--- src/rtl/arch_defs_pkg.sv ---
// Shared definitions for the boot-time RAM loader and the 16x8 program RAM.
package arch_defs_pkg;

  localparam int DEF_DATA_WIDTH = 8;
  localparam int DEF_ADDR_WIDTH = 4;
  localparam int RAM_DEPTH      = 1 << DEF_ADDR_WIDTH;

  typedef enum logic [2:0] {
    IDLE,
    GET_LEN,
    GET_DATA,
    WRITE,
    GET_CSUM,
    DONE,
    ERROR
  } loader_state_t;

endpackage

--- src/rtl/ram_loader.sv ---
// Boot-time program loader: parses a length/payload/checksum frame from a
// valid/ready byte stream and writes the payload into consecutive RAM words.
// Every output comes straight from a register.
module ram_loader
  import arch_defs_pkg::*;
#(
  parameter int                    ADDR_WIDTH = DEF_ADDR_WIDTH,
  parameter int                    DATA_WIDTH = DEF_DATA_WIDTH,
  parameter logic [ADDR_WIDTH-1:0] BASE_ADDR  = '0
) (
  input  logic                  clk,
  input  logic                  reset,
  input  logic                  start,
  input  logic                  byte_valid,
  input  logic [DATA_WIDTH-1:0] byte_in,
  output logic                  byte_ready,
  output logic                  ram_we,
  output logic [ADDR_WIDTH-1:0] ram_address,
  output logic [DATA_WIDTH-1:0] ram_data,
  output logic                  busy,
  output logic                  done,
  output logic                  error
);

  // Wide enough to hold both the received length byte and the RAM depth, so
  // the length is range-checked without truncation.
  localparam int CNT_W = ((DATA_WIDTH > ADDR_WIDTH) ? DATA_WIDTH : ADDR_WIDTH) + 1;
  localparam logic [CNT_W-1:0] DEPTH = CNT_W'(1) << ADDR_WIDTH;

  loader_state_t         r_state;
  logic [CNT_W-1:0]      r_len;
  logic [CNT_W-1:0]      r_idx;
  logic [DATA_WIDTH-1:0] r_sum;
  logic                  r_byte_ready;
  logic                  r_ram_we;
  logic [ADDR_WIDTH-1:0] r_ram_address;
  logic [DATA_WIDTH-1:0] r_ram_data;
  logic                  r_busy;
  logic                  r_done;
  logic                  r_error;

  logic                  w_accept;
  logic [CNT_W-1:0]      w_len_ext;
  logic                  w_len_bad;
  logic [CNT_W-1:0]      w_idx_next;
  logic [DATA_WIDTH-1:0] w_sum_next;
  logic [ADDR_WIDTH-1:0] w_wr_addr;

  assign w_accept   = byte_valid & r_byte_ready;
  assign w_len_ext  = CNT_W'(byte_in);
  assign w_len_bad  = (w_len_ext == '0) || (w_len_ext > DEPTH);
  assign w_idx_next = r_idx + CNT_W'(1);
  assign w_sum_next = r_sum + byte_in;
  // Address arithmetic wraps naturally at the RAM size.
  assign w_wr_addr  = BASE_ADDR + r_idx[ADDR_WIDTH-1:0];

  assign byte_ready  = r_byte_ready;
  assign ram_we      = r_ram_we;
  assign ram_address = r_ram_address;
  assign ram_data    = r_ram_data;
  assign busy        = r_busy;
  assign done        = r_done;
  assign error       = r_error;

  // Frame-parsing FSM; outputs are set on the transition into each state.
  always_ff @(posedge clk) begin
    if (reset) begin
      r_state       <= IDLE;
      r_len         <= '0;
      r_idx         <= '0;
      r_sum         <= '0;
      r_byte_ready  <= 1'b0;
      r_ram_we      <= 1'b0;
      r_ram_address <= '0;
      r_ram_data    <= '0;
      r_busy        <= 1'b0;
      r_done        <= 1'b0;
      r_error       <= 1'b0;
    end else begin
      case (r_state)
        IDLE, DONE, ERROR: begin
          if (start) begin
            r_state      <= GET_LEN;
            r_busy       <= 1'b1;
            r_done       <= 1'b0;
            r_error      <= 1'b0;
            r_byte_ready <= 1'b1;
          end
        end
        GET_LEN: begin
          if (w_accept) begin
            if (w_len_bad) begin
              r_state      <= ERROR;
              r_byte_ready <= 1'b0;
              r_busy       <= 1'b0;
              r_error      <= 1'b1;
            end else begin
              r_len   <= w_len_ext;
              r_idx   <= '0;
              r_sum   <= '0;
              r_state <= GET_DATA;
            end
          end
        end
        GET_DATA: begin
          if (w_accept) begin
            r_ram_data    <= byte_in;
            r_ram_address <= w_wr_addr;
            r_sum         <= w_sum_next;
            r_state       <= WRITE;
            r_byte_ready  <= 1'b0;
            r_ram_we      <= 1'b1;
          end
        end
        WRITE: begin
          // The RAM samples address/data on the edge that leaves this state.
          r_ram_we     <= 1'b0;
          r_byte_ready <= 1'b1;
          r_idx        <= w_idx_next;
          r_state      <= (w_idx_next == r_len) ? GET_CSUM : GET_DATA;
        end
        GET_CSUM: begin
          if (w_accept) begin
            r_byte_ready <= 1'b0;
            r_busy       <= 1'b0;
            if (w_sum_next == '0) begin
              r_done  <= 1'b1;
              r_state <= DONE;
            end else begin
              r_error <= 1'b1;
              r_state <= ERROR;
            end
          end
        end
        default: begin
          r_state      <= IDLE;
          r_byte_ready <= 1'b0;
          r_ram_we     <= 1'b0;
          r_busy       <= 1'b0;
        end
      endcase
    end
  end

endmodule
--- config.mk ---
export PLATFORM = asap7
export DESIGN_NAME = ram_loader
export DESIGN_NICKNAME = d
export VERILOG_FILES = /design/src/rtl/arch_defs_pkg.sv /design/src/rtl/ram_loader.sv
export SDC_FILE = /design/constraint.sdc
export NUM_CORES = 1
export LEC_CHECK = 0
export ABC_AREA = 1
export ABC_CLOCK_PERIOD_IN_PS = 295
export BUFFER_PORTS_ARGS = -buffer_cell BUFx3_ASAP7_75t_R
export CORE_ASPECT_RATIO = 1.5
export CORE_MARGIN = 0.5
export CORE_UTILIZATION = 45
export CORNER = BC
export DETAILED_ROUTE_END_ITERATION = 16
export PLACE_DENSITY = 0.72
export SLEW_MARGIN = 30
export SYNTH_ARGS = -nofsm -noshare
export SYNTH_HDL_FRONTEND = slang
export SYNTH_SLANG_ARGS = --single-unit
--- constraint.sdc ---
# times in ps, capacitances in fF
create_clock -name clk -period 295 [get_ports clk]
set_input_delay 59 -clock clk [delete_from_list [all_inputs] [get_ports clk]]
set_output_delay 59 -clock clk [all_outputs]
set_load 1 [all_outputs]
--- asap7_excerpts/config.mk ---
# Some lines of asap7/config.mk
# A value set with ?= is a default, which the design's own settings replace.
export DONT_USE_CELLS          = *x1p*_ASAP7* *xp*_ASAP7*
export DONT_USE_CELLS          += SDF* ICG*
export MIN_ROUTING_LAYER       ?= M2
export MIN_CLK_ROUTING_LAYER   ?= M4
export MAX_ROUTING_LAYER       ?= M7
--- asap7_excerpts/tech.lef ---
# Some lines of asap7/lef/asap7_tech_1x_201209.lef
LAYER M2
  TYPE ROUTING ;
  DIRECTION HORIZONTAL ;
  WIDTH 0.018 ;
  PITCH 0.045 0.036 ;
END M2
LAYER M3
  TYPE ROUTING ;
  DIRECTION VERTICAL ;
  PITCH 0.036 ;
  WIDTH 0.018 ;
END M3
LAYER M4
  TYPE ROUTING ;
  DIRECTION HORIZONTAL ;
  PITCH 0.048 ;
  WIDTH 0.024 ;
END M4
LAYER M5
  TYPE ROUTING ;
  DIRECTION VERTICAL ;
  PITCH 0.048 ;
  WIDTH 0.024 ;
END M5
LAYER M6
  TYPE ROUTING ;
  DIRECTION HORIZONTAL ;
  PITCH 0.064 ;
  WIDTH 0.032 ;
END M6
LAYER M7
  TYPE ROUTING ;
  DIRECTION VERTICAL ;
  PITCH 0.064 ;
  WIDTH 0.032 ;
  TYPE ROUTING ;
  DIRECTION VERTICAL ;
END M7
# Some lines of asap7/lef/asap7sc7p5t_28_R_1x_220121a.lef
SITE asap7sc7p5t
  CLASS CORE ;
  SIZE 0.054 BY 0.270 ;
END asap7sc7p5t
--- asap7_excerpts/setRC.tcl ---
# Some lines of asap7/setRC.tcl
# Resistance in kohm and capacitance in fF, per um of wire. Final timing uses extracted values instead.
set_layer_rc -layer M2 -resistance 4.62311E-02 -capacitance 1.84542E-01
set_layer_rc -layer M3 -resistance 3.63251E-02 -capacitance 1.53955E-01
set_layer_rc -layer M4 -resistance 2.03083E-02 -capacitance 1.89434E-01
set_layer_rc -layer M5 -resistance 1.93005E-02 -capacitance 1.71593E-01
set_layer_rc -layer M6 -resistance 1.18619E-02 -capacitance 1.76146E-01
set_layer_rc -layer M7 -resistance 1.25311E-02 -capacitance 1.47030E-01
set_wire_rc -signal -resistance 3.23151E-02 -capacitance 1.73323E-01
set_wire_rc -clock -resistance 5.13971E-02 -capacitance 1.44549E-01
--- asap7_excerpts/cells.lib ---
/* Parts of the Liberty data used for synthesis and timing (excerpt, values as in the source). It
   holds, for a selection of cell families, the type with the most instances after synthesis of run
   1. It also covers part of the worst setup path after layout of run 1. Delay tables are given for
   some arcs of that path. The other tables are samples, cut to their first index points. Units and
   nominal conditions, the same in each file, are given once. Everything else is left out. */
/* asap7/lib/NLDM/asap7sc7p5t_INVBUF_RVT_FF_nldm_220122.lib.gz */
library (asap7sc7p5t_INVBUF_RVT_FF_nldm_211120) {
  delay_model : table_lookup;
  capacitive_load_unit (1,ff);
  leakage_power_unit : "1pW";
  time_unit : "1ps";
  voltage_unit : "1V";
  input_threshold_pct_fall : 50;
  input_threshold_pct_rise : 50;
  nom_temperature : 0;
  nom_voltage : 0.77;
  output_threshold_pct_fall : 50;
  output_threshold_pct_rise : 50;
  slew_lower_threshold_pct_fall : 10;
  slew_lower_threshold_pct_rise : 10;
  slew_upper_threshold_pct_fall : 90;
  slew_upper_threshold_pct_rise : 90;
  operating_conditions (PVT_0P77V_0C) {
    process : 1;
    temperature : 0;
    voltage : 0.77;
  }
  cell (INVx1_ASAP7_75t_R) {
    area : 0.04374;
    leakage_power () {
      value : 32.6162;
    }
    pin (Y) {
      direction : output;
      function : "!A";
      max_capacitance : 46.08;
    }
    pin (A) {
      direction : input;
      capacitance : 0.683716;
      rise_capacitance : 0.683678;
      fall_capacitance : 0.683716;
    }
  }
}
/* asap7/lib/NLDM/asap7sc7p5t_OA_RVT_FF_nldm_211120.lib.gz */
library (asap7sc7p5t_OA_RVT_FF_nldm_211120) {
  power_lut_template (power_template_7x7_x1) {
    variable_1 : input_transition_time;
    variable_2 : total_output_net_capacitance;
  }
  cell (OA21x2_ASAP7_75t_R) {
    area : 0.10206;
    leakage_power () {
      value : 118.393;
    }
    pin (Y) {
      direction : output;
      function : "(A1 * B) + (A2 * B)";
      max_capacitance : 92.16;
      internal_power () {
        related_pin : "B";
        when : "(!A1 * A2)";
        rise_power (power_template_7x7_x1) {
          index_1 ("5, 10, 20");
          index_2 ("1.44, 2.88");
          values ( \
            "0.2211, 0.231332", \
            "0.215092, 0.224645", \
            "0.210249, 0.217085" \
          );
        }
      }
    }
    pin (A1) {
      direction : input;
      capacitance : 0.618357;
      rise_capacitance : 0.61012;
      fall_capacitance : 0.618357;
    }
    pin (A2) {
      direction : input;
      capacitance : 0.64849;
      rise_capacitance : 0.64849;
      fall_capacitance : 0.648421;
    }
    pin (B) {
      direction : input;
      capacitance : 0.636321;
      rise_capacitance : 0.636321;
      fall_capacitance : 0.629252;
    }
  }
}
/* asap7/lib/NLDM/asap7sc7p5t_SIMPLE_RVT_FF_nldm_211120.lib.gz */
library (asap7sc7p5t_SIMPLE_RVT_FF_nldm_250407) {
  lu_table_template (delay_template_7x7) {
    variable_1 : input_net_transition;
    variable_2 : total_output_net_capacitance;
  }
  cell (AND2x2_ASAP7_75t_R) {
    area : 0.08748;
    pin (Y) {
      direction : output;
      function : "(A * B)";
      max_capacitance : 92.16;
      timing () {
        related_pin : "A";
        timing_sense : positive_unate;
        timing_type : combinational;
        cell_fall (delay_template_7x7) {
          index_1 ("5, 10, 20, 40, 80, 160, 320");
          index_2 ("1.44, 2.88, 5.76, 11.52, 23.04, 46.08, 92.16");
          values ( \
            "14.7889, 17.0451, 20.8803, 27.86, 41.3652, 68.1907, 121.715", \
            "16.4898, 18.7461, 22.5859, 29.5735, 43.0813, 69.8785, 123.438", \
            "19.8157, 22.0731, 25.917, 32.9184, 46.4411, 73.2667, 126.787", \
            "25.0816, 27.4386, 31.3662, 38.4146, 51.9648, 78.7589, 132.277", \
            "32.54, 35.0937, 39.1746, 46.3279, 59.9448, 86.7175, 140.217", \
            "43.3031, 46.1448, 50.5439, 57.8752, 71.442, 98.2539, 151.8", \
            "59.4116, 62.6412, 67.507, 75.2738, 89.032, 115.719, 169.205" \
          );
        }
      }
    }
    pin (A) {
      direction : input;
      capacitance : 0.565527;
      rise_capacitance : 0.565527;
      fall_capacitance : 0.554236;
    }
    pin (B) {
      direction : input;
      capacitance : 0.577011;
      rise_capacitance : 0.576139;
      fall_capacitance : 0.577011;
    }
  }
  cell (NAND2x1_ASAP7_75t_R) {
    area : 0.08748;
    cell_leakage_power : 73.0228;
    leakage_power () {
      value : 73.0228;
    }
    pin (Y) {
      direction : output;
      function : "(!A) + (!B)";
      max_capacitance : 46.08;
    }
    pin (A) {
      direction : input;
      capacitance : 1.07898;
      rise_capacitance : 1.07898;
      fall_capacitance : 1.04531;
    }
    pin (B) {
      direction : input;
      capacitance : 1.08055;
      rise_capacitance : 1.07894;
      fall_capacitance : 1.08055;
    }
  }
  cell (NOR2x1_ASAP7_75t_R) {
    area : 0.08748;
    cell_leakage_power : 45.8729;
    leakage_power () {
      value : 45.8729;
    }
    pin (Y) {
      direction : output;
      function : "(!A * !B)";
      max_capacitance : 46.08;
      timing () {
        related_pin : "B";
        timing_sense : negative_unate;
        timing_type : combinational;
        cell_fall (delay_template_7x7) {
          index_1 ("5, 10, 20, 40, 80, 160, 320");
          index_2 ("0.72, 1.44, 2.88, 5.76, 11.52, 23.04, 46.08");
          values ( \
            "5.76459, 7.58798, 11.061, 17.8188, 31.1867, 57.8425, 111.108", \
            "7.09374, 9.07232, 12.5792, 19.3799, 32.7821, 59.4597, 112.744", \
            "8.81029, 11.4265, 15.6103, 22.5113, 35.9617, 62.696, 115.993", \
            "11.1162, 14.5169, 20.0074, 28.5541, 42.3803, 69.1332, 122.453", \
            "14.1667, 18.6409, 25.8586, 37.1815, 54.4579, 82.1005, 135.469", \
            "18.2503, 24.149, 33.5791, 48.4299, 71.3225, 106.142, 161.47", \
            "23.5388, 31.4111, 43.8414, 63.4648, 93.5587, 139.744, 209.659" \
          );
        }
      }
    }
    pin (A) {
      direction : input;
      capacitance : 1.08944;
      rise_capacitance : 1.05275;
      fall_capacitance : 1.08944;
    }
    pin (B) {
      direction : input;
      capacitance : 1.10419;
      rise_capacitance : 1.10419;
      fall_capacitance : 1.10223;
    }
  }
}
/* asap7/lib/NLDM/asap7sc7p5t_SEQ_RVT_FF_nldm_220123.lib */
library (asap7sc7p5t_SEQ_RVT_FF_nldm_220123) {
  lu_table_template (delay_template_7x7) {
    variable_1 : input_net_transition;
    variable_2 : total_output_net_capacitance;
  }
  power_lut_template (passive_power_template_7x1) {
    variable_1 : input_transition_time;
  }
  cell (DFFHQNx1_ASAP7_75t_R) {
    area : 0.2916;
    leakage_power () {
      value : 150.698;
    }
    pin (QN) {
      direction : output;
      function : "IQN";
      max_capacitance : 46.08;
      timing () {
        related_pin : "CLK";
        timing_sense : non_unate;
        timing_type : rising_edge;
        cell_fall (delay_template_7x7) {
          index_1 ("5, 10, 20, 40, 80, 160, 320");
          index_2 ("0.72, 1.44, 2.88, 5.76, 11.52, 23.04, 46.08");
          values ( \
            "32.221, 35.789, 41.5655, 50.4255, 65.2031, 92.4605, 145.878", \
            "33.746, 37.3171, 43.095, 51.954, 66.7169, 93.9906, 147.409", \
            "36.461, 40.0331, 45.8049, 54.6668, 69.46, 96.7046, 150.123", \
            "40.3932, 43.9543, 49.7248, 58.5865, 73.3693, 100.627, 154.045", \
            "45.564, 49.1282, 54.8955, 63.7651, 78.5317, 105.809, 159.231", \
            "52.3004, 55.8437, 61.6145, 70.4879, 85.2735, 112.537, 165.966", \
            "60.604, 64.1543, 69.9242, 78.7897, 93.5819, 120.861, 174.31" \
          );
        }
      }
    }
    pin (CLK) {
      direction : input;
      capacitance : 0.52201;
      rise_capacitance : 0.517449;
      fall_capacitance : 0.52201;
      internal_power () {
        when : "(!D * !QN)";
        fall_power (passive_power_template_7x1) {
          index_1 ("5, 10, 20");
          values ( \
            "0.729938, 0.724046, 0.718802" \
          );
        }
      }
    }
    pin (D) {
      direction : input;
      capacitance : 0.62135;
      rise_capacitance : 0.62135;
      fall_capacitance : 0.619256;
    }
    ff (IQN,IQNN) {
      clocked_on : "CLK";
      next_state : "!D";
    }
  }
}
---- Use of the excerpt's cells after synthesis of run 1 ----
cells by type
  library cell                   count  area (µm²)
  INVx1                          64     2.799
  DFFHQNx1                       45     13.122
  NAND2x1                        36     3.149
  NOR2x1                         35     3.062
  OA21x2                         32     3.266
  AND2x2                         19     1.662
  types not in the excerpt (25)  149    17.831
  all cells                      380    44.892

---- Cell delays on the worst setup path of the routed design of run 1 ----
Extracted parasitics: loads include the wires, and delays are computed at the effective capacitance, not at the whole load.
start of the path
  kind .................................... register to register
  clock arrival at the launching flip-flop .. 43.1 ps
arc by arc
  library cell  pins       transitions   input wire delay (ps)  input slew (ps)  fanout  load capacitance (fF)  arc delay (ps)
  DFFHQNx1      CLK -> QN  rise -> fall  0.0                    19.7             4       4.03                   49.1
  INVx1         A -> Y     fall -> rise  0.4                    31.4             3       4.82                   24.7
  FAx1          B -> SN    rise -> fall  0.3                    35.8             2       1.81                   48.7
  NAND2x1       A -> Y     fall -> rise  0.2                    40.0             1       1.12                   18.2
  NOR2x1        A -> Y     rise -> fall  0.1                    19.1             1       1.43                   12.7
  OAI21x1       B -> Y     fall -> rise  0.1                    13.8             1       1.16                   7.3
  NOR2x1        B -> Y     rise -> fall  0.1                    15.1             1       1.08                   9.1
  NAND2x1       A -> Y     fall -> rise  0.0                    12.5             3       3.41                   17.5
  OAI21x1       A2 -> Y    rise -> fall  0.2                    26.0             2       2.07                   12.3
  AND2x2        A -> Y     fall -> fall  0.1                    17.6             1       1.24                   18.7
  AOI21x1       A2 -> Y    fall -> rise  0.1                    7.0              1       0.69                   8.0
end of the path
  arrival time ............................ 270.8 ps
  required time ........................... 330.6 ps
  path slack .............................. 59.8 ps

==> out/qor.yml, run 1 <==
hold_class: "input port to flip-flop"
layout-drive-gt1-share_pct: 33.17
critPathArrivalTime_ps: 271
cp_data_required_time_ps: 331
ys_types: 31
drtAntennaViolNets: 0
chipHeight_um: 13.23
postCtsResizedCells: 0
insertion_delay_ps: 44
fin_ws_ps: 59.75
cts_buffers: 5
tightest_slew_ps: 129.1
cts_setup_buffers: 0
min_period_ps: 235.2
fp.dieW_um: 9.155
die_area_sq_um: 121.1
dpl.hpwl_um: 599.7
cp-end-kind: "flip-flop"
grt_start_max_net_pins: 24
power.leakage_nw: 33.55
ctsHoldBuffers: 0
setup_viol: 0
path_max_fanout: 4
std_cell_rows: 45
synth.cell_area_sq_um: 44.89
avgViaCountPerCell: 5.857
drv_cap: 0
portBuffers: 28
routed_wl_um: 760
path_class: "flip-flop to flip-flop"
tns_ps: 0
wl_per_cell_um: 1.529
cts_tree: "done"
cellPowerDensity_nw_per_um2: 14290
hold_ws_ps: 30.00
synth_seq_cells: 45
grt-ovfl-total: 0
hold_viol: 0
vias: 2911
htreeDepth: 2
track_usage_pct: 8.394
critPathLaunchType: "flip-flop"
synth_cells: 380
dp_slack_ps: 33.38
p_total_mw: 0.7121
avgSynthCellArea_sq_um: 0.1181
final_util_pct: 50.64
synthArstFlopShare_pct: 0
cts.clk_slew.worst_paths_ps: 22
syn-num-nets: 393
cts_root_buffer: "BUFx4"
grt_first_pass_wirelength_um: 1310
clock_sinks: 45
core_sq_um: 98.42
rsz0062_at_grt: "no"
synth_area_leaders: "DFFHQNx1 29%, XOR2x2 8.2%, OA21x2 7.3%"
synth_top_area_share_pct: 29.23
grt_pass1_vias: 3005
area_growth_pct: 11.01
synth_flop_cell: "DFFHQNx1"
synth_area_leader_cell: "DFFHQNx1"
max_freq_ghz: 4.251
drv_slew: 0
io_pins: 29
gp_congestion: 0.5511
drtIter0Drc: 44
irDropWorstVdd_mv: 3.944
drc_errors: 0
fin_nets: 419
yosys_warnings: 1
finalClockSkew_ps: 3.363
diodes: 0
ys_seq_area_share_pct: 29.23
slew_headroom_pct: 59.65
status: "complete, no violations"
fill_cells: 527
cts.path.max_buffers: 2
firstDrtPassIters: 4
period_share_pct: 79.75
initial_core_util_pct: 45.61
[state kept, by name, indices dropped and copies added (netlist names), 3 cells and up]
| register | cells |
|---|---|
| r_idx | 9 |
| r_len | 8 |
| r_sum | 8 |
| ram_data | 8 |
| ram_address | 4 |
| r_state | 3 |
[synthesized netlist by cell type (all sizes together) (10+ instances only)]
cell type  instances
NAND2             39
XOR2              24
OR3               10
INV               67
OAI21             14
BUF               13
AND2              19
DFFHQN            45
AOI21             24
OA21              32
AND3              10
AO21              18
NOR2              38
[cells by family after synthesis]
| family | count (synthesis) | synth area share [%] |
|---|---|---|
| simple gates | 135 | 29.10 |
| flops | 45 | 29.23 |
| buf+inv | 80 | 9.451 |
| xor+xnor | 29 | 10.39 |
| fa+ha+maj | 1 | 0.4547 |
| compound gates | 90 | 21.37 |
[per-layer routing]
layer  up-vias  share of wire, %  GRT usage (%)  wire (um)
M1        1241                 -              -          -
M4          29               2.8          1.325         21
M6           0                 0              0          0
M7           -                 0              0          0
M2        1567                37          15.84        280
M5           0               3.0          3.004         23
M3          74                57          19.85        435
[area by class of cell]
| cell class | count | area (sq um) | share of cell area [%] |
|---|---|---|---|
| inverters | 67 | 3.003 | 6.027 |
| flip-flops and latches | 45 | 13.12 | 26.33 |
| repair buffers | 32 | 2.799 | 5.617 |
| clock buffers | 6 | 0.5832 | 1.170 |
| clock inverters | 2 | 0.1750 | 0.3511 |
| well taps | 90 | 2.624 | 5.266 |
| multi-input cells | 255 | 27.53 | 55.24 |
[cells in the final DEF (no fill, tap or decap), drive strengths merged, types with 10 or more instances in the layout]
master	n
NOR2	38
OA21	32
XOR2	24
INV	69
AOI21	24
AND2	19
AND3	10
OR3	10
NAND2	39
BUF	38
DFFHQN	45
OAI21	14
AO21	18
[worst max-delay path, cell delays in order, from the launching register on]
cell and delay, ps:
DFFHQNx1 49, INVx1 25, FAx1 49, NAND2x1 18, NOR2x1 13, OAI21x1 7, NOR2x1 9, NAND2x1 17
OAI21x1 12, AND2x2 19, AOI21x1 8
[worst paths after layout]
kind                                            start                        to  slack (ps)  depth (start not counted)
worst max-delay path            r_sum[1]$_SDFFE_PP0P_   r_state[1]$_SDFFE_PP0P_          60                         10
worst min register to register      done$_SDFFE_PP0P_         done$_SDFFE_PP0P_          36                          1
worst min-delay path                       byte_in[7]  ram_data[7]$_SDFFE_PP0P_          30                          2
worst max register to register  r_sum[1]$_SDFFE_PP0P_   r_state[1]$_SDFFE_PP0P_          60                         10
[per-stage QoR]
step,instance area (sq um),instances
3_3_place_gp,49.08,489
2_1_floorplan,44.89,380
5_1_grt,49.83,497
3_5_place_dp,49.08,489
6_report,49.83,497
4_1_cts,49.83,497
[report_power, final]
| group | total [mW] | switching, mW | internal [mW] | leakage, nW |
|---|---|---|---|---|
| Sequential | 0.286 | 0.0184 | 0.268 | 7.39 |
| Clock | 0.133 | 0.0832 | 0.0499 | 0.554 |
| Combinational | 0.293 | 0.169 | 0.124 | 25.6 |
| Total | 0.712 | 0.270 | 0.442 | 33.5 |
(Power assumes the default switching activity.)
==> inputs of run 2 (changes only) <==
Settings changed: ABC_CLOCK_PERIOD_IN_PS 295 to 200, PLACE_DENSITY 0.72 to 0.74.
Clock period 295 ps to 200 ps, I/O delays scaled along.
==> run 2 against run 1 <==
Effect of this change: the run now ends with negative setup slack unresolved; final area grew 11%; count of clock-buffer cells in the layout shrank 1; core utilization rose by 5.5 points; critical path depth is 1 higher; non-clock buffer count is 52 higher; flip-flop and latch count unchanged; first-iteration DRC count down 30%; sequential share of layout area decreased by 2.5 points; critical endpoint unchanged.
==> out/qor.yml, run 2 (synthesis results as in run 1) <==
cts.path.max_buffers: 2
cts_tree: "done"
r2r_start: "r_sum[0]$_SDFFE_PP0P_"
path_max_fanout: 3
crit_slowest_cell: "DFFHQNx1"
power_frac_seq_pct: 36.1
initial_core_util_pct: 45.61
combPwrFrac_pct: 45.8
p_switching_mw: 0.4382
drv_slew: 0
max_stage_delay_ps: 43
setup_viol: 4
hold_viol: 0
m3RoutedLength_um: 506
std_cell_rows: 45
m2_length_um: 289
firstDrtPassIters: 4
layout-drive-gt1-share_pct: 43.36
hold_class: "input port to flip-flop"
ctsHoldBuffers: 0
cp-end-kind: "flip-flop"
vias: 3204
p_int_mw: 0.7194
tightest_slew_ps: 64.62
status: "finished with violations"
layout_commonest_cell: "BUFx3"
crit_chain: "NOR2x1 > FAx1 > BUFx3 > NAND2x1 > NOR2x1 > OAI21x1 > NOR2x1 > NAND2x1 > OAI21x1 > AND2x2 > AOI21x1"
dpl.hpwl_um: 687.6
cts_root_buffer: "BUFx4"
mostFrequentLayoutCells: "80 x BUFx3, 59 x INVx1, 42 x DFFHQNx1"
critPathBufInv: 1
violations: "negative setup slack"
finalClockSkew_ps: 3.064
wl_per_cell_um: 1.561
cts_buffers: 5
die_area_sq_um: 121.1
switching_share_pct: 37.85
rsz0062_at_grt: "yes"
drtAntennaViolNets: 0
dr_wl_m4_um: 36
crit_top_cell: "NOR2x1"
area_growth_pct: 23.06
drc_errors: 0
routed_wl_um: 857
period_share_pct: 107.6
critPathArrivalTime_ps: 251
gp_congestion: 0.5474
track_usage_pct: 9.176
grt-ovfl-total: 0
crit_family: "simple AND/OR/NAND/NOR gates"
irDropWorstVdd_mv: 5.348
chipHeight_um: 13.23
io_pins: 29
drv_cap: 0
instances_no_fill: 549
largest_reg_flops: 9
drtIter0Drc: 31
fin_ws_ps: -15.22
fp.dieW_um: 9.155
power.leakage_nw: 39.50
critPathLaunchType: "flip-flop"
top_register: "r_idx"
htreeDepth: 2
grt_start_max_net_pins: 27
cp_data_required_time_ps: 235
grt_pass1_vias: 3239
critPathLaunch: "r_sum[0]$_SDFFE_PP0P_"
cellPowerDensity_nw_per_um2: 20950
max_freq_ghz: 4.646
cts.clk_slew.worst_paths_ps: 23
worstHoldStart: "byte_in[7]"
clock_sinks: 45
tns_ps: -46.63
slew_headroom_pct: 79.81
grt_first_pass_wirelength_um: 1429
fin_nets: 471
core_sq_um: 98.42
avgViaCountPerCell: 5.836
path_class: "flip-flop to flip-flop"
portBuffers: 28
insertion_delay_ps: 44
diodes: 0
dpl.cell_count: 538
min_period_ps: 215.2
clock_power_share_pct: 18.0
==> run 2: final cells by class <==
type                    count  area (sq um)
well taps                  90         2.624
repair buffers             84         7.552
fillers                   519         43.17
clock inverters             3        0.5249
flip-flops and latches     45         13.17
multi-input cells         255         27.76
clock buffers               5        0.5103
inverters                  67         3.106
==> run 2: per-stage QoR <==
stage          util, %  power [mW]  setup WS, ps  instance area [sq um]  hold slack, ps
2_1_floorplan        -      0.8121        -28.25                  45.21           35.24
4_1_cts          55.70       1.153        -10.97                  54.82           9.721
3_5_place_dp     54.61      0.9557        -28.96                  53.74           37.33
6_report         56.13       1.158        -15.22                  55.24           10.48
5_1_grt          56.13       1.195        -24.14                  55.24           9.516
3_3_place_gp     54.61      0.9499        -25.12                  53.74           36.75
==> run 2: repair_timing <==
item,4_1_cts,5_1_grt
gates resized for setup,3,5
setup buffers,0,2
endpoints found under the setup margin,4,21
gates cloned,0,1
pin swaps,9,4
==> run 2: power groups by stage <==
stage / Combinational [mW] / Sequential [mW] / Clock [mW]
floorplan: 0.376 / 0.436 / 0
global placement: 0.517 / 0.433 / 0
finish: 0.531 / 0.418 / 0.209
CTS: 0.524 / 0.419 / 0.210
detailed placement: 0.523 / 0.433 / 0
global route: 0.555 / 0.420 / 0.219
==> run 2: path summary, 6_finish.rpt <==
| check | endpoint | slack (ps) | cells past startpoint |
|---|---|---|---|
| max | r_state[1]$_SDFFE_PP0P_ | -15 | 11 |
| min | ram_data[7]$_SDFFE_PP0P_ | 10 | 2 |
| max reg2reg | r_state[1]$_SDFFE_PP0P_ | -15 | 11 |
| min reg2reg | done$_SDFFE_PP0P_ | 37 | 1 |
==> run 2: worst reg2reg max path: stages, from the launching register on <==
cell and delay [ps]:
DFFHQNx1 43, NOR2x1 17, FAx1 39, BUFx3 18, NAND2x1 8, NOR2x1 10, OAI21x1 7, NOR2x1 10
NAND2x1 16, OAI21x1 12, AND2x2 17, AOI21x1 9
==> run 2: routing by layer <==
layer	part of all wire, %	global-route usage [%]	vias up
M1	-	-	1344
M3	59	22.53	120
M5	2.8	2.492	0
M6	0	0	0
M4	4.2	1.457	34
M2	34	17.03	1706
M7	0	0	-
==> inputs of run 3 (changes only) <==
Settings changed: CORE_ASPECT_RATIO 1.5 to 1.4, SLEW_MARGIN 30 to unset.
==> run 3 against run 2 <==
Effect of this change: the flow still finishes with violations (negative setup slack); highest routed layer unchanged; critical path depth is 1 lower; flip-flop and latch count stayed put; global-route usage is 0.31 points lower; sequential share of layout area is 0.076 points higher; largest power group unchanged; cell count is 0.73% lower; final area is 0.32% lower.
==> out/qor.yml, run 3 (synthesis results as in run 1) <==
cts.path.max_buffers: 2
std_cell_rows: 43
p_total_mw: 1.198
grt_first_pass_wirelength_um: 1369
critPathArrivalTime_ps: 243
die_area_sq_um: 121.0
switching_share_pct: 35.36
gp_congestion: 0.5593
cts_tree: "done"
cellPowerDensity_nw_per_um2: 21750
grt_start_max_net_pins: 27
critPathLaunch: "r_sum[0]$_SDFFE_PP0P_"
violations: "negative setup slack"
drv_cap: 0
core_sq_um: 97.18
largest_reg_flops: 9
period_share_pct: 104.2
final_util_pct: 56.67
rsz0062_at_grt: "yes"
crit_top_cell: "NOR2x1"
combPwrFrac_pct: 43.4
grt_pass1_vias: 3195
layout-drive-gt1-share_pct: 42.92
clock_sinks: 45
setup_viol: 4
portBuffers: 28
instances_no_fill: 545
wl_per_cell_um: 1.468
tightest_slew_ps: 67.68
max_stage_delay_ps: 45
clock_power_share_pct: 21.8
min_period_ps: 208.3
fin_ws_ps: -8.323
grt-ovfl-total: 0
drc_errors: 0
cts_root_buffer: "BUFx4"
max_freq_ghz: 4.800
finalClockSkew_ps: 3.359
slew_headroom_pct: 78.85
drtAntennaViolNets: 0
dpl.hpwl_um: 664.1
hold_ws_ps: 10.87
p_int_mw: 0.7742
cp_data_required_time_ps: 235
power.leakage_nw: 39.76
p_switching_mw: 0.4235
crit_slowest_cell: "FAx1"
hold_viol: 0
critPathBufInv: 0
r2r_start: "r_sum[0]$_SDFFE_PP0P_"
chipHeight_um: 12.82
crit_chain: "NOR2x1 > FAx1 > NAND2x1 > NOR2x1 > OAI21x1 > NOR2x1 > NAND2x1 > OAI21x1 > AND2x2 > AOI21x1"
fill_cells: 541
cts_buffers: 5
avgViaCountPerCell: 5.747
track_usage_pct: 8.863
final_cell_area_sq_um: 55.07
worstHoldStart: "byte_in[7]"
postPlaceCellArea_sq_um: 53.80
dp_slack_ps: -29.41
htreeDepth: 2
path_class: "flip-flop to flip-flop"
io_pins: 29
path_max_fanout: 3
cts.clk_slew.worst_paths_ps: 22
critPathLaunchType: "flip-flop"
tns_ps: -25.95
firstDrtPassIters: 2
hold_class: "input port to flip-flop"
crit_family: "simple AND/OR/NAND/NOR gates"
vias: 3132
ctsHoldBuffers: 0
dpl.cell_count: 536
irDropWorstVdd_mv: 8.346
routed_wl_um: 800
mostFrequentLayoutCells: "81 x BUFx3, 59 x INVx1, 42 x DFFHQNx1"
top_register: "r_idx"
area_growth_pct: 22.67
fin_nets: 471
insertion_delay_ps: 44
drv_slew: 0
initial_core_util_pct: 46.20
fp.dieW_um: 9.441
cp-end-kind: "flip-flop"
power_frac_seq_pct: 34.9
status: "finished with violations"
diodes: 0
drtIter0Drc: 36
layout_commonest_cell: "BUFx3"
## run 3: area by class of cell
type	count	area, sq um	area share, %
inverter	67	3.106	5.639
multi-input combinational	255	27.64	50.20
clock inverter	2	0.1750	0.3177
clock buffer	6	0.9477	1.721
timing repair buffer	84	7.523	13.66
tap	86	2.508	4.554
sequential	45	13.17	23.91
## run 3: power groups by stage
stage | sequential (mW) | combinational, mW | clock [mW]
floorplan | 0.436 | 0.376 | 0
global placement | 0.432 | 0.514 | 0
detailed placement | 0.432 | 0.519 | 0
CTS | 0.418 | 0.522 | 0.264
global route | 0.420 | 0.543 | 0.273
finish | 0.418 | 0.519 | 0.261
## run 3: path summary, 6_finish.rpt
kind	to	slack [ps]	depth (start not counted)
min reg2reg	error$_SDFFE_PP0P_	37	1
max reg2reg	r_state[1]$_SDFFE_PP0P_	-8	10
min	ram_data[7]$_SDFFE_PP0P_	11	2
max	r_state[1]$_SDFFE_PP0P_	-8	10
## run 3: worst reg2reg max path: cells and delay by family (launching register included)
family / cells / stage delay (ps)
DFF: 1 / 42
and+or+nand+nor: 6 / 85
AOI/OAI and AO/OA: 3 / 27
adders and majority gates: 1 / 45
## run 3: repair_timing
action / in CTS / in global routing
setup buffers: 1 / 0
pin swaps: 2 / 0
gates cloned: 0 / 0
resized for setup: 3 / 1
endpoints found under the setup margin: 4 / 4
## run 3: per-layer routing
layer / vias up / GRT usage, % / wire length, um
M7: - / 0 / 0
M6: 0 / 0 / 0
M5: 0 / 2.275 / 18
M4: 23 / 1.542 / 36
M3: 96 / 21.50 / 469
M2: 1670 / 16.81 / 275
M1: 1343 / - / -
